===== src/rtl/router_pkt_tx.sv =====
// -----------------------------------------------------------------------------
// router_pkt_tx
// Packet source for one input port of the 1x3 router. A host issues a command
// (destination address, payload length) and then writes the payload bytes into
// a 64x8 buffer. Once the buffer holds the whole payload, the block serialises
// header, payload and parity onto the router input and honours router busy.
//
// Ports
//   clock          in   1  system clock, rising edge
//   reset          in   1  asynchronous, active-high reset
//   start          in   1  command strobe, sampled only in IDLE
//   addr           in   2  destination port 0..2 (3 is illegal)
//   len            in   6  payload length 1..63 (0 is illegal)
//   corrupt_parity in   1  latched with the command, inverts the parity byte
//   cmd_ready      out  1  high in IDLE
//   wr_en          in   1  payload byte write strobe
//   wr_data        in   8  payload byte
//   wr_ready       out  1  high in LOAD
//   busy           in   1  router back-pressure, holds the current byte
//   pkt_data       out  8  registered byte toward router data_in
//   pkt_valid      out  1  registered, high for header and payload bytes
//   tx_done        out  1  one-cycle pulse after the parity byte is accepted
//   cmd_err        out  1  one-cycle pulse after an illegal command
//   tx_active      out  1  high whenever the block is not IDLE
// -----------------------------------------------------------------------------
module router_pkt_tx #(
   parameter int unsigned GAP_CYCLES = 2
) (
   input  logic       clock,
   input  logic       reset,
   input  logic       start,
   input  logic [1:0] addr,
   input  logic [5:0] len,
   input  logic       corrupt_parity,
   output logic       cmd_ready,
   input  logic       wr_en,
   input  logic [7:0] wr_data,
   output logic       wr_ready,
   input  logic       busy,
   output logic [7:0] pkt_data,
   output logic       pkt_valid,
   output logic       tx_done,
   output logic       cmd_err,
   output logic       tx_active
);

   // Gap counter holds GAP_CYCLES-1 at most; keep at least one bit.
   localparam int unsigned GW = (GAP_CYCLES > 1) ? $clog2(GAP_CYCLES) : 1;
   localparam logic [GW-1:0] GAP_LOAD = (GAP_CYCLES > 0) ? GW'(GAP_CYCLES - 1) : {GW{1'b0}};
   localparam logic [GW-1:0] GCNT_ONE = GW'(1);

   typedef enum logic [2:0] {
      S_IDLE    = 3'd0,
      S_LOAD    = 3'd1,
      S_HEADER  = 3'd2,
      S_PAYLOAD = 3'd3,
      S_PARITY  = 3'd4,
      S_GAP     = 3'd5
   } state_t;

   state_t        state_r;
   logic [1:0]    addr_r;
   logic [5:0]    len_r;
   logic          corrupt_r;
   logic [7:0]    parity_r;
   logic [5:0]    wcnt_r;
   logic [5:0]    rcnt_r;
   logic [GW-1:0] gcnt_r;
   logic [7:0]    buf_mem [0:63];

   // Header layout: length in the upper six bits, destination in the lower two.
   function automatic logic [7:0] make_header(input logic [5:0] l, input logic [1:0] a);
      return {l, a};
   endfunction

   // A command is legal when it names a real port and carries at least one byte.
   function automatic logic cmd_legal(input logic [1:0] a, input logic [5:0] l);
      return (a != 2'd3) && (l != 6'd0);
   endfunction

   // Running even-parity accumulator over header and payload bytes.
   function automatic logic [7:0] parity_acc(input logic [7:0] acc, input logic [7:0] b);
      return acc ^ b;
   endfunction

   assign cmd_ready = (state_r == S_IDLE);
   assign wr_ready  = (state_r == S_LOAD);
   assign tx_active = (state_r != S_IDLE);

   // Payload buffer write port; contents need no reset.
   always_ff @(posedge clock) begin
      if ((state_r == S_LOAD) && wr_en) begin
         buf_mem[wcnt_r] <= wr_data;
      end
   end

   // Command, load and transmit sequencer with registered outputs.
   always_ff @(posedge clock or posedge reset) begin
      if (reset) begin
         state_r   <= S_IDLE;
         addr_r    <= 2'd0;
         len_r     <= 6'd0;
         corrupt_r <= 1'b0;
         parity_r  <= 8'd0;
         wcnt_r    <= 6'd0;
         rcnt_r    <= 6'd0;
         gcnt_r    <= {GW{1'b0}};
         pkt_data  <= 8'd0;
         pkt_valid <= 1'b0;
         tx_done   <= 1'b0;
         cmd_err   <= 1'b0;
      end else begin
         tx_done <= 1'b0;
         cmd_err <= 1'b0;
         case (state_r)
            S_IDLE: begin
               if (start) begin
                  if (cmd_legal(addr, len)) begin
                     addr_r    <= addr;
                     len_r     <= len;
                     corrupt_r <= corrupt_parity;
                     parity_r  <= make_header(len, addr);
                     wcnt_r    <= 6'd0;
                     state_r   <= S_LOAD;
                  end else begin
                     cmd_err <= 1'b1;
                  end
               end
            end
            S_LOAD: begin
               if (wr_en) begin
                  parity_r <= parity_acc(parity_r, wr_data);
                  wcnt_r   <= wcnt_r + 6'd1;
                  // Last byte stored: the header goes out on the next cycle.
                  if (wcnt_r == (len_r - 6'd1)) begin
                     pkt_data  <= make_header(len_r, addr_r);
                     pkt_valid <= 1'b1;
                     rcnt_r    <= 6'd0;
                     state_r   <= S_HEADER;
                  end
               end
            end
            S_HEADER: begin
               if (!busy) begin
                  pkt_data <= buf_mem[6'd0];
                  rcnt_r   <= 6'd1;
                  state_r  <= S_PAYLOAD;
               end
            end
            S_PAYLOAD: begin
               if (!busy) begin
                  // rcnt is the index of the next byte to present.
                  if (rcnt_r < len_r) begin
                     pkt_data <= buf_mem[rcnt_r];
                     rcnt_r   <= rcnt_r + 6'd1;
                  end else begin
                     pkt_data  <= parity_r ^ {8{corrupt_r}};
                     pkt_valid <= 1'b0;
                     state_r   <= S_PARITY;
                  end
               end
            end
            S_PARITY: begin
               if (!busy) begin
                  pkt_data <= 8'd0;
                  tx_done  <= 1'b1;
                  if (GAP_CYCLES > 0) begin
                     gcnt_r  <= GAP_LOAD;
                     state_r <= S_GAP;
                  end else begin
                     state_r <= S_IDLE;
                  end
               end
            end
            S_GAP: begin
               if (gcnt_r == {GW{1'b0}}) begin
                  state_r <= S_IDLE;
               end else begin
                  gcnt_r <= gcnt_r - GCNT_ONE;
               end
            end
            default: begin
               state_r   <= S_IDLE;
               pkt_data  <= 8'd0;
               pkt_valid <= 1'b0;
            end
         endcase
      end
   end

endmodule


===== config.mk =====
export PLATFORM = ihp-sg13g2
export DESIGN_NAME = router_pkt_tx
export DESIGN_NICKNAME = d
export VERILOG_FILES = /design/src/rtl/router_pkt_tx.sv
export SDC_FILE = /design/constraint.sdc
export NUM_CORES = 1
export LEC_CHECK = 0
export BUFFER_PORTS_ARGS = -buffer_cell sg13g2_buf_2
export CAP_MARGIN = 10
export CORE_MARGIN = 20
export CORE_UTILIZATION = 60
export DETAILED_ROUTE_END_ITERATION = 12
export GPL_TIMING_DRIVEN = 0
export PLACE_DENSITY = 0.8
export SYNTH_ARGS = -nofsm -noshare
export SYNTH_HDL_FRONTEND = slang
export SYNTH_SLANG_ARGS = --single-unit

===== constraint.sdc =====
create_clock -name clock -period 4.01 [get_ports clock]
set_clock_uncertainty 0.15 [all_clocks]
set_input_delay 0.6015 -clock clock [delete_from_list [all_inputs] [get_ports clock]]
set_output_delay 0.6015 -clock clock [all_outputs]
set_load 0.005 [all_outputs]

# Word-level counts from Yosys, hierarchy flattened
# Memory sizes are Yosys's and may differ from the RTL's.
# Cells that the tools add are included.
[classes]
n_addsub = 4
order_cmp = 1
n_eq_ne = 17
n_mux = 46
bitwise = 4
reduce_logical = 17
[op_table]
columns = ["cell", "n"]
rows = [
  ["8-bit 2-to-1 mux", 9],
  ["6-bit 2-to-1 mux", 8],
  ["8-bit case mux with 5 select lines", 1],
  ["3-bit 2-to-1 mux", 9],
  ["2-bit != test (second input constant)", 9],
  ["3-bit case mux with 6 select lines", 1],
  ["6-bit case mux with 3 select lines", 1],
  ["8-bit case mux with 2 select lines", 1],
  ["8-bit bitwise XOR", 2],
  ["1-bit 2-to-1 mux", 13],
  ["6-bit by 1-bit adder with 6-bit output (second input constant)", 2],
  ["6-bit case mux with 2 select lines", 1],
  ["6-bit AND reduction", 2],
  ["9-bit AND reduction", 1],
  ["3-bit by 2-bit equality test with 1-bit output (second input constant)", 2],
  ["3-bit equality test (second input constant)", 2],
  ["6-bit equality test", 1],
  ["6-bit < comparator", 1],
  ["3-bit nonzero test", 2],
  ["6-bit nonzero test", 1],
  ["6-bit by 1-bit subtractor with 6-bit output (second input constant)", 1],
  ["5-bit AND reduction", 1],
  ["2-bit by 1-bit != test with 1-bit output (second input constant)", 2],
  ["4-bit AND reduction", 1],
  ["12 further kinds", 15],
]
[word_totals]
ff_bits = 44
mem_bits_rw = 512
inputBits = 22
n_memories = 1
[memory_table]
columns = ["name", "depth", "width", "read_ports", "rd_ports_with_merged_regs", "write_ports", "line", "source"]
rows = [
  ["buf_mem", 64, 8, 2, 0, 1, "69", "logic [7:0] buf_mem [0:63];"],
]

# Longest topological paths before layout
# Gate-level depths: netlist of run 1.
[logic_depth]
word_depth = 5
ltp_mapped = 14
mapped_depth_nobuf = 8

# Worst setup path after synthesis of run 1
# Ideal clock, no wire load.
[synth_timing]
path_type = "input -> register"
start = "input wr_en"
end = "memory buf_mem[12][0]"
setup_time_ps = 122
arrival_time_ps = 1600
path_slack_ps = 2138
stages = 10
n_path_buf = 4
path_cell_list = "buf_2 > nand2_1 > nor2_2 > nand2_1 > buf_2 > nor2b_1 > buf_2 > nor2b_1 > buf_2 > mux2_1"
[synth_via]
elab_chain_cells = 3
[synth_lines]
columns = ["item", "line", "source"]
rows = [
  ["from (decl)", "36", "input logic wr_en,"],
  ["1-bit logical AND", "92", "if ((state_r == S_LOAD) && wr_en) begin"],
  ["1-bit 2-to-1 mux", "92", ""],
  ["1-bit 2-to-1 mux (implied by the code)", "93", "buf_mem[wcnt_r] <= wr_data;"],
  ["to (decl)", "69", ""],
]
# Every way passes these cells.

# Worst setup path after layout of run 1
[layout_timing]
start = "register rcnt_r[0]"
end = "register pkt_data[6]"
[layout_via]
elab_chain_cells = 4
[layout_lines]
columns = ["item", "line", "source"]
rows = [
  ["from (decl)", "67", "logic [5:0] rcnt_r;"],
  ["from (signal assigned)", "155", "rcnt_r <= rcnt_r + 6'd1;"],
  ["memory read 64 x 8 bit / 6-bit < comparator (equally long branches)", "n/a", ""],
  ["8-bit 2-to-1 mux *", "153", "if (rcnt_r < len_r) begin"],
  ["8-bit 2-to-1 mux *", "151", "if (!busy) begin"],
  ["8-bit case mux with 5 select lines *", "115", "case (state_r)"],
  ["to (signal assigned)", "145", "pkt_data <= buf_mem[6'd0];"],
  ["to (signal assigned)", "154", "pkt_data <= buf_mem[rcnt_r];"],
  ["to (signal assigned)", "157", "pkt_data <= parity_r ^ {8{corrupt_r}};"],
  ["to (decl)", "40", "output logic [7:0] pkt_data,"],
]
# Mark *: on every way between the ends. The rest lies on a longest branch, timed or not. The select of a mux whose other input is x is not followed.
# A chain may end at the register's enable or synchronous reset.

==> impl_metrics.tcl, run 1 <==
set metrics [dict create \
    fin_area_um2 58400 \
    fin_nets 2750 \
    r2r-start "rcnt_r[0]" \
    highest_layer "Metal5" \
    timing.final.setup_violations 0 \
    viasPerCell 6.90 \
    status "finished with violations" \
    stdcell_count 2737 \
    violations "max-fanout violations" \
    antenna_found_initial 0 \
    finalWorstSetupSlack_ns 0.550 \
    synth_area_um2 49100 \
    htree_num_levels 4 \
    remaining_drc_errors 0 \
    max-clock-path-buffers 3 \
    first_global_vias 19100 \
    cts_tree "done" \
    wl_per_cell_um 44.1 \
    coreArea_um2 79900 \
    dr.pass1.iters 5 \
    clk_latency_ns 0.33 \
    vias 18900 \
    clock_sinks 556 \
    min_path_type "flop to flop" \
    wl_metal4_um 10900 \
    areaGrowthSynthToFinish_pct 19.0 \
    finalCritPeriodShare 0.863 \
    wl_metal3_um 53100 \
    ctsResizeCount 0 \
    row_count 74 \
    cts_root_buf "buf_16" \
    period_minus_slack_ns 3.46 \
    grt_max_degree 17 \
    endpoint "pkt_data[6]" \
    drive_above_1_share 0.0983 \
    place_area_um2 54000 \
    drv_fanout 1 \
    die_area_um2 106000 \
    dieWidth_um 326 \
    synth_area_leaders "dfrbpq_1, mux2_1, mux4_1" \
    well_tap_count 0 \
    hold_violations 0 \
    fp.dieH_um 326 \
    p_total_mw 18.5 \
    tightest_slew_ns 0.602 \
    clk_pin_slew_ns 0.03 \
    grt.total_usage 0.146 \
    endpoint_kind "flop" \
    maxCapViolCount 0 \
    initial_core_util 0.615 \
    fmax_mhz 289 \
    synthDistinctLibCells 39 \
    post-dp-hpwl_um 89100 \
    port_buffers 26 \
    cts_setup_buffers 0 \
    syn_inst 1971 \
    ant_nets 0 \
    gp_congestion 0.557 \
    post-place-ws_ns 0.629 \
    top_level_ports 36 \
    cp.required_ns 4.06 \
    ys.flop_type "dfrbpq_1" \
    power.density_nw_per_um2 316 \
    p_leak_nw 1790 \
    wirelength_um 121000 \
    max-vdd-ir-drop_uv 16100 \
    cp.arrival_ns 3.51 \
    synthDominantCellAreaShare 0.555 \
    r2r_end "pkt_data[6]" \
    drt_iter0_drc 1594 \
    path_max_fanout 8 \
    synth-seq-area-share 0.555 \
    wl_metal2_um 56000 \
    cp-startpoint "rcnt_r[0]" \
    path_class "flop to flop" \
    crit_path_start_kind "flop" \
    ys_ff_latch 556 \
    avgSynthCellArea_um2 24.9 \
    r2r_setup_slack_ns 0.55 \
    rsz0062_at_grt "no" \
    grt_pass1_wl_um 170000 \
    dp.cells 2639 \
    overflow 0 \
    diodes 0 \
    cts_buffers 87 \
    maxSlewHeadroom 0.760 \
    yosysTopAreaCell "dfrbpq_1" \
    rr_worst_depth 13 \
    ctsHoldBuffers 0 \
    ys_warn_count 1 \
    maxSlewViolCount 0 \
    finalSetupTns_ns 0 \
]
[cells in the final DEF (no fill, tap or decap), types with 20 or more instances in the layout]
master,synthesis,final
a21oi_1,22,22
a22oi_1,44,44
buf_1,106,237
buf_16,1,98
buf_2,96,122
buf_4,28,28
dfrbpq_1,556,556
inv_1,31,31
mux2_1,555,555
mux4_1,132,132
nand2_1,99,99
nand2b_1,25,25
nand3_1,31,31
nor2_1,42,42
nor2b_1,21,21
nor3_1,20,20
o21ai_1,50,50
tiehi,1,512
[stage by stage]
stage | util | hold WS [ns]
6_report | 0.731 | 0.155
5_1_grt | 0.731 | 0.172
4_1_cts | 0.731 | 0.150
3_5_place_dp | 0.676 | 0.143
3_3_place_gp | 0.664 | 0.137
2_1_floorplan | - | 0.123
[worst max-delay path, cell delays in order, from the launching register on]
cell      delay (ns)
dfrbpq_1        0.17
buf_2           0.11
buf_4           0.15
buf_1           0.27
buf_4           0.21
buf_1           0.44
buf_2           0.32
buf_1           0.47
mux4_1          0.24
mux4_1          0.26
nand2_1         0.10
nand3_1         0.16
a221oi_1        0.19
a22oi_1         0.08
[cell usage after synthesis, types with 25 or more instances]
cell	number
nor2_1	42
dfrbpq_1	556
a22oi_1	44
mux4_1	132
nand2b_1	25
mux2_1	555
buf_1	106
buf_4	28
buf_2	96
nand2_1	99
inv_1	31
o21ai_1	50
nand3_1	31
[sequential cells by signal, summed over array words and instances, names as in the netlist]
register,flops
parity_r,8
cmd_err,1
len_r,6
wcnt_r,6
state_r,3
corrupt_r,1
buf_mem,512
pkt_data,8
rcnt_r,6
gcnt_r,1
addr_r,2
tx_done,1
pkt_valid,1
[routing by layer]
metal,vias up,track usage
Metal5,-,0.00166
Metal4,68,0.0261
Metal3,968,0.231
Metal2,9130,0.336
Metal1,8727,-
[cell type report]
| class | count | area, um2 |
|---|---|---|
| Multi-Input combinational cell | 1144 | 19400 |
| Sequential cell | 556 | 27200 |
| Inverter | 34 | 205 |
| Tie cell | 512 | 3720 |
| Timing Repair Buffer | 157 | 1190 |
| Fill cell | 3062 | 21500 |
| Buffer | 236 | 2210 |
| Clock buffer | 97 | 4400 |
| Clock inverter | 1 | 10.9 |
[where the power goes]
part / internal [mW] / switching, mW
combinational: 2.32 / 2.35
sequential: 8.29 / 0.229
clock: 3.51 / 1.76
total: 14.1 / 4.34
[worst min-delay path by stage]
| stage | startpoint | end | slack [ns] | cells past startpoint |
|---|---|---|---|---|
| 2_1_floorplan | gcnt_r | gcnt_r | 0.12 | 2 |
| 3_3_place_gp | gcnt_r | gcnt_r | 0.14 | 2 |
| 3_5_place_dp | gcnt_r | gcnt_r | 0.14 | 2 |
| 4_1_cts | gcnt_r | gcnt_r | 0.15 | 2 |
| 5_1_grt | buf_mem[29][2] | buf_mem[29][2] | 0.17 | 1 |
| 6_report | pkt_data[6] | pkt_data[6] | 0.16 | 2 |
[logic make-up (layout without fill, tap and decap cells)]
kind of cell	Yosys count	in the layout	synth area share
buf+inv	270	525	0.0492
xor+xnor	13	13	0.00384
other cells	1	512	0.000148
mux	687	687	0.308
simple gates	302	302	0.0542
compound gates	142	142	0.0304
flops	556	556	0.555
No activity file was read; power rests on OpenSTA's default activity.
==> run 2: changes to the inputs <==
Settings changed: ABC_AREA set to 1.
==> run 2 against run 1 <==
Compared with the run above: the flow still finishes with violations (max-fanout violations); largest cell class unchanged; clock power about the same; area after synthesis grew 4.8%; design area rose by 5.5%; fmax down 11%; critical endpoint is now pkt_data[5]; total power shrank 8.2%; cell count increased by 52%; global-route usage is 4.4 points higher; sequential cell count did not move; wire length increased by 37%; largest power group unchanged; combinational power is 29% lower; critical path type unchanged.
==> impl_metrics.tcl, run 2 <==
set metrics [dict create \
    critPathSlowestCell "buf_1" \
    cts_setup_buffers 0 \
    row_count 76 \
    fmax_mhz 258 \
    diodes 0 \
    fin_util 0.734 \
    remaining_drc_errors 0 \
    clk_latency_ns 0.33 \
    post-place-ws_ns 0.366 \
    fin_area_um2 61600 \
    finalWorstSetupSlack_ns 0.136 \
    r2r_end "pkt_data[5]" \
    ys_warn_count 1 \
    initial_core_util 0.613 \
    synth_area_um2 51500 \
    place_area_um2 57200 \
    dieWidth_um 333 \
    synthDistinctLibCells 34 \
    gp_congestion 0.564 \
    power.density_nw_per_um2 275 \
    cp.required_ns 4.07 \
    stdcell_count 4159 \
    grt_max_degree 17 \
    cp-startpoint "rcnt_r[2]" \
    period_minus_slack_ns 3.87 \
    final-seq-area_um2 27200 \
    final_common_cell "nand2_1" \
    multi_input_area_um2 18900 \
    reg_top3 "buf_mem: 512 flops, parity_r: 8 flops, pkt_data: 8 flops" \
    crit_path_start_kind "flop" \
    grt.total_usage 0.190 \
    r2r-start "rcnt_r[2]" \
    maxSlewHeadroom 0.773 \
    overflow 0 \
    ant_nets 0 \
    rr_worst_depth 17 \
    drive_above_1_share 0.101 \
    grt_pass1_wl_um 227000 \
    vias 27700 \
    violations "max-fanout violations" \
    viasPerCell 6.66 \
    wl_per_cell_um 39.8 \
    worstPathCellList "buf_4 -> inv_1 -> buf_4 -> buf_8 -> buf_1 -> buf_2 -> buf_1 -> buf_4 -> buf_1 -> buf_4 -> buf_1 -> o21ai_1 -> nand3b_1 -> nand3_1 -> nand3_1 -> nand3_1 -> a21oi_2" \
    areaGrowthSynthToFinish_pct 19.7 \
    max-vdd-ir-drop_uv 8400 \
    timing.final.setup_violations 0 \
    hold_start "buf_mem[4][0]" \
    coreArea_um2 84000 \
    regMostFlops "buf_mem" \
    clock_sinks 556 \
    clk_pin_slew_ns 0.03 \
    maxSlewViolCount 0 \
    ctsResizeCount 0 \
    synthTopCellsByCount "nand2_1, o21ai_1, dfrbpq_1, nand3_1, a21oi_1" \
    fp.dieH_um 333 \
    top_level_ports 36 \
    largest_reg_flops 512 \
    nFillCells 3800 \
    p_total_mw 16.9 \
    cts_buffers 87 \
    cts_root_buf "buf_16" \
    hold_depth 2 \
    cts_tree "done" \
    tightest_slew_ns 0.569 \
    finalSetupTns_ns 0 \
    drt_iter0_drc 3087 \
    path_buf_inv 11 \
    avgSynthCellArea_um2 15.7 \
    dp.cells 4061 \
    die_area_um2 111000 \
    rsz0062_at_grt "no" \
    syn_inst 3278 \
    r2r_setup_slack_ns 0.14 \
    endpoint_kind "flop" \
    synth_most_common_cell "nand2_1" \
    finalCritPeriodShare 0.966 \
    yosysTopAreaCell "dfrbpq_1" \
    p_leak_nw 1780 \
    maxCapViolCount 0 \
    synth_area_leaders "dfrbpq_1, o21ai_1, nand2_1" \
    synth-seq-area-share 0.529 \
    drv_fanout 1 \
    mostFrequentLayoutCells "nand2_1, o21ai_1, dfrbpq_1" \
    well_tap_count 0 \
    path_class "flop to flop" \
    cp_num_cells 17 \
    ctsHoldBuffers 0 \
    hold_violations 0 \
    max-clock-path-buffers 3 \
    ys_ff_latch 556 \
    hold_end "buf_mem[4][0]" \
    path_max_fanout 8 \
    holdWs_ns 0.136 \
    antenna_found_initial 0 \
    post-dp-hpwl_um 125000 \
    max_stage_delay_ns 0.42 \
    cp.arrival_ns 3.93 \
    first_global_vias 25700 \
    wirelength_um 165000 \
    synthDominantCellAreaShare 0.529 \
    port_buffers 35 \
    status "finished with violations" \
    htree_num_levels 4 \
    ys.flop_type "dfrbpq_1" \
    min_path_type "flop to flop" \
    critPathTopFamily "buffers and inverters" \
    fin_nets 4172 \
    dr.pass1.iters 5 \
]
==> run 2: changes by cell type in the layout (fill, tap and decap cells not counted), sizes merged, moves of 14 or more <==
| cell | change |
|---|---|
| and2 | -14 |
| inv | +143 |
| nand2b | +73 |
| o21ai | +636 |
| a221oi | -15 |
| mux4 | -132 |
| nand2 | +723 |
| nand3 | +162 |
| mux2 | -547 |
| nor2 | +34 |
| a21oi | +165 |
| buf | +211 |
==> run 2: layer usage <==
| layer | routed length (um) | GRT usage |
|---|---|---|
| Metal5 | 5060 | 0.0120 |
| Metal4 | 26200 | 0.0561 |
| Metal3 | 71200 | 0.302 |
| Metal2 | 63000 | 0.403 |
==> run 2: cell type report <==
type | count | share of cell area
Inverter | 177 | 0.0163
Buffer | 332 | 0.0695
Tie cell | 512 | 0.0603
Clock inverter | 1 | 0.000177
Sequential cell | 556 | 0.442
Multi-Input combinational cell | 2212 | 0.307
Clock buffer | 97 | 0.0714
Timing Repair Buffer | 272 | 0.0331
==> run 2: worst min-delay path, cell delays in order, from the launching register on <==
cell and delay, ns:
dfrbpq_1 0.17, nand2_1 0.04, o21ai_1 0.04
==> run 2: power by group <==
group          internal, mW  switching [mW]  total (mW)
Combinational         0.952            2.37        3.32
Sequential             8.14           0.188        8.33
Clock                  3.51            1.78        5.29
Total                  12.6            4.33        16.9
==> run 2: cell families after synthesis <==
family	share of synthesized area
and+or+nand+nor	0.194
AOI/OAI and AO/OA	0.164
DFF	0.529
buffers and inverters	0.103
xor gates and xnor gates	0.00649
muxes	0.00282
other	0.000141
==> run 2: how the worst max path moves through the flow <==
stage | end | slack, ns
final | pkt_data[5] | 0.14
after global routing | pkt_data[4] | 0.14
after floorplan | addr_r[0] | 2.28
after CTS | pkt_data[4] | 0.32
after global placement | pkt_data[0] | 1.56
after detailed placement | pkt_data[4] | 0.37
==> run 3: changes to the inputs <==
Settings changed: CORE_UTILIZATION 60 to 30, PLACE_DENSITY 0.8 to not set.
==> run 3 against run 2 <==
Compared with the run above: the run still ends with max-fanout violations unresolved; sequential cell count is the same; combinational power is essentially flat; critical path depth is the same; clock power grew 0.8%; first-iteration DRC count shrank 11%; setup slack gained 0.082 ns; critical path type unchanged; critical endpoint unchanged; largest power group unchanged.
==> impl_metrics.tcl, run 3 (synthesized netlist as in run 2, its figures left out) <==
set metrics [dict create \
    drive_above_1_share 0.101 \
    reg_top3 "buf_mem: 512 flops, parity_r: 8 flops, pkt_data: 8 flops" \
    violations "max-fanout violations" \
    power.density_nw_per_um2 276 \
    stdcell_count 4159 \
    clk_pin_slew_ns 0.03 \
    cts_setup_buffers 0 \
    max-clock-path-buffers 3 \
    max-vdd-ir-drop_uv 12000 \
    fmax_mhz 264 \
    maxSlewHeadroom 0.768 \
    grt_pass1_wl_um 233000 \
    p_total_mw 17.0 \
    holdWs_ns 0.135 \
    drv_fanout 1 \
    crit_path_start_kind "flop" \
    finalWorstSetupSlack_ns 0.217 \
    wl_per_cell_um 41.4 \
    remaining_drc_errors 0 \
    port_buffers 35 \
    wirelength_um 172000 \
    top_level_ports 36 \
    cts_tree "done" \
    finalSetupTns_ns 0 \
    cts_buffers 87 \
    min_path_type "flop to flop" \
    first_global_vias 25400 \
    grt_max_degree 17 \
    clock_sinks 556 \
    ant_nets 0 \
    cts_root_buf "buf_16" \
    rsz0062_at_grt "no" \
    endpoint_kind "flop" \
    post-dp-hpwl_um 133000 \
    timing.final.setup_violations 0 \
    maxCapViolCount 0 \
    antenna_found_initial 0 \
    areaGrowthSynthToFinish_pct 19.7 \
    dr.pass1.iters 5 \
    finalCritPeriodShare 0.946 \
    vias 27100 \
    tightest_slew_ns 0.582 \
    cp.required_ns 4.07 \
    ctsHoldBuffers 0 \
    period_minus_slack_ns 3.79 \
    ctsResizeCount 0 \
    overflow 0 \
    dp.cells 4061 \
    drt_iter0_drc 2756 \
    cp.arrival_ns 3.86 \
    dieWidth_um 454 \
    mostFrequentLayoutCells "nand2_1, o21ai_1, dfrbpq_1" \
    post-place-ws_ns 0.412 \
    viasPerCell 6.53 \
    htree_num_levels 4 \
    regMostFlops "buf_mem" \
    row_count 108 \
    path_class "flop to flop" \
    well_tap_count 0 \
    final_common_cell "nand2_1" \
    gp_congestion 0.547 \
    initial_core_util 0.305 \
    clk_latency_ns 0.35 \
    die_area_um2 206000 \
    diodes 0 \
    path_max_fanout 8 \
    largest_reg_flops 512 \
    grt.total_usage 0.105 \
    fin_nets 4172 \
    hold_violations 0 \
    maxSlewViolCount 0 \
    p_leak_nw 7030 \
    fp.dieH_um 454 \
    coreArea_um2 169000 \
    status "finished with violations" \
]
[run 3: path summary, 6_finish.rpt]
| kind | slack (ns) | cells past startpoint | end | startpoint |
|---|---|---|---|---|
| setup / recovery | 0.22 | 17 | pkt_data[5] | rcnt_r[2] |
| setup reg to reg | 0.22 | 17 | pkt_data[5] | rcnt_r[2] |
| hold reg to reg | 0.14 | 2 | buf_mem[26][3] | buf_mem[26][3] |
| hold / removal | 0.14 | 2 | buf_mem[26][3] | buf_mem[26][3] |
| max in group asynchronous | 2.55 | 5 | pkt_data[4] | reset |
| min in group asynchronous | 0.60 | 3 | len_r[2] | reset |
[run 3: cell type report]
class                           instances  area, um2
Buffer                                332       4280
Inverter                              177       1000
Tie cell                              512       3720
Clock inverter                          1       10.9
Fill cell                           10700     107000
Clock buffer                           97       4400
Multi-Input combinational cell       2212      18900
Timing Repair Buffer                  272       2040
Sequential cell                       556      27200
[run 3: metal layers]
layer   track usage  vias to the layer above  wire length [um]
Metal1            -                    12500                 -
Metal2        0.229                    12800             71100
Metal3        0.174                     1725             77900
Metal4       0.0175                      169             19500
Metal5      0.00524                        -              3410
[run 3: worst max-delay path: stages, from the launching register on]
cell,delay [ns]
dfrbpq_1,0.17
buf_4,0.09
inv_1,0.04
buf_4,0.12
buf_8,0.10
buf_1,0.29
buf_2,0.18
buf_1,0.27
buf_4,0.23
buf_1,0.42
buf_4,0.27
buf_1,0.35
o21ai_1,0.15
nand3_1,0.09
nand3_1,0.29
nand3_1,0.10
nand3_1,0.23
a21oi_2,0.10
[run 3: power by group]
group          internal [mW]  total (mW)  switching, mW
Sequential              8.14        8.33          0.183
Clock                   3.51        5.33           1.81
Combinational          0.952        3.33           2.38
[run 3: stage by stage]
step | utilization | area (um2)
floorplan | - | 55200
global placement | 0.328 | 55500
detailed placement | 0.339 | 57200
CTS | 0.365 | 61600
global route | 0.365 | 61600
finish | 0.365 | 61600
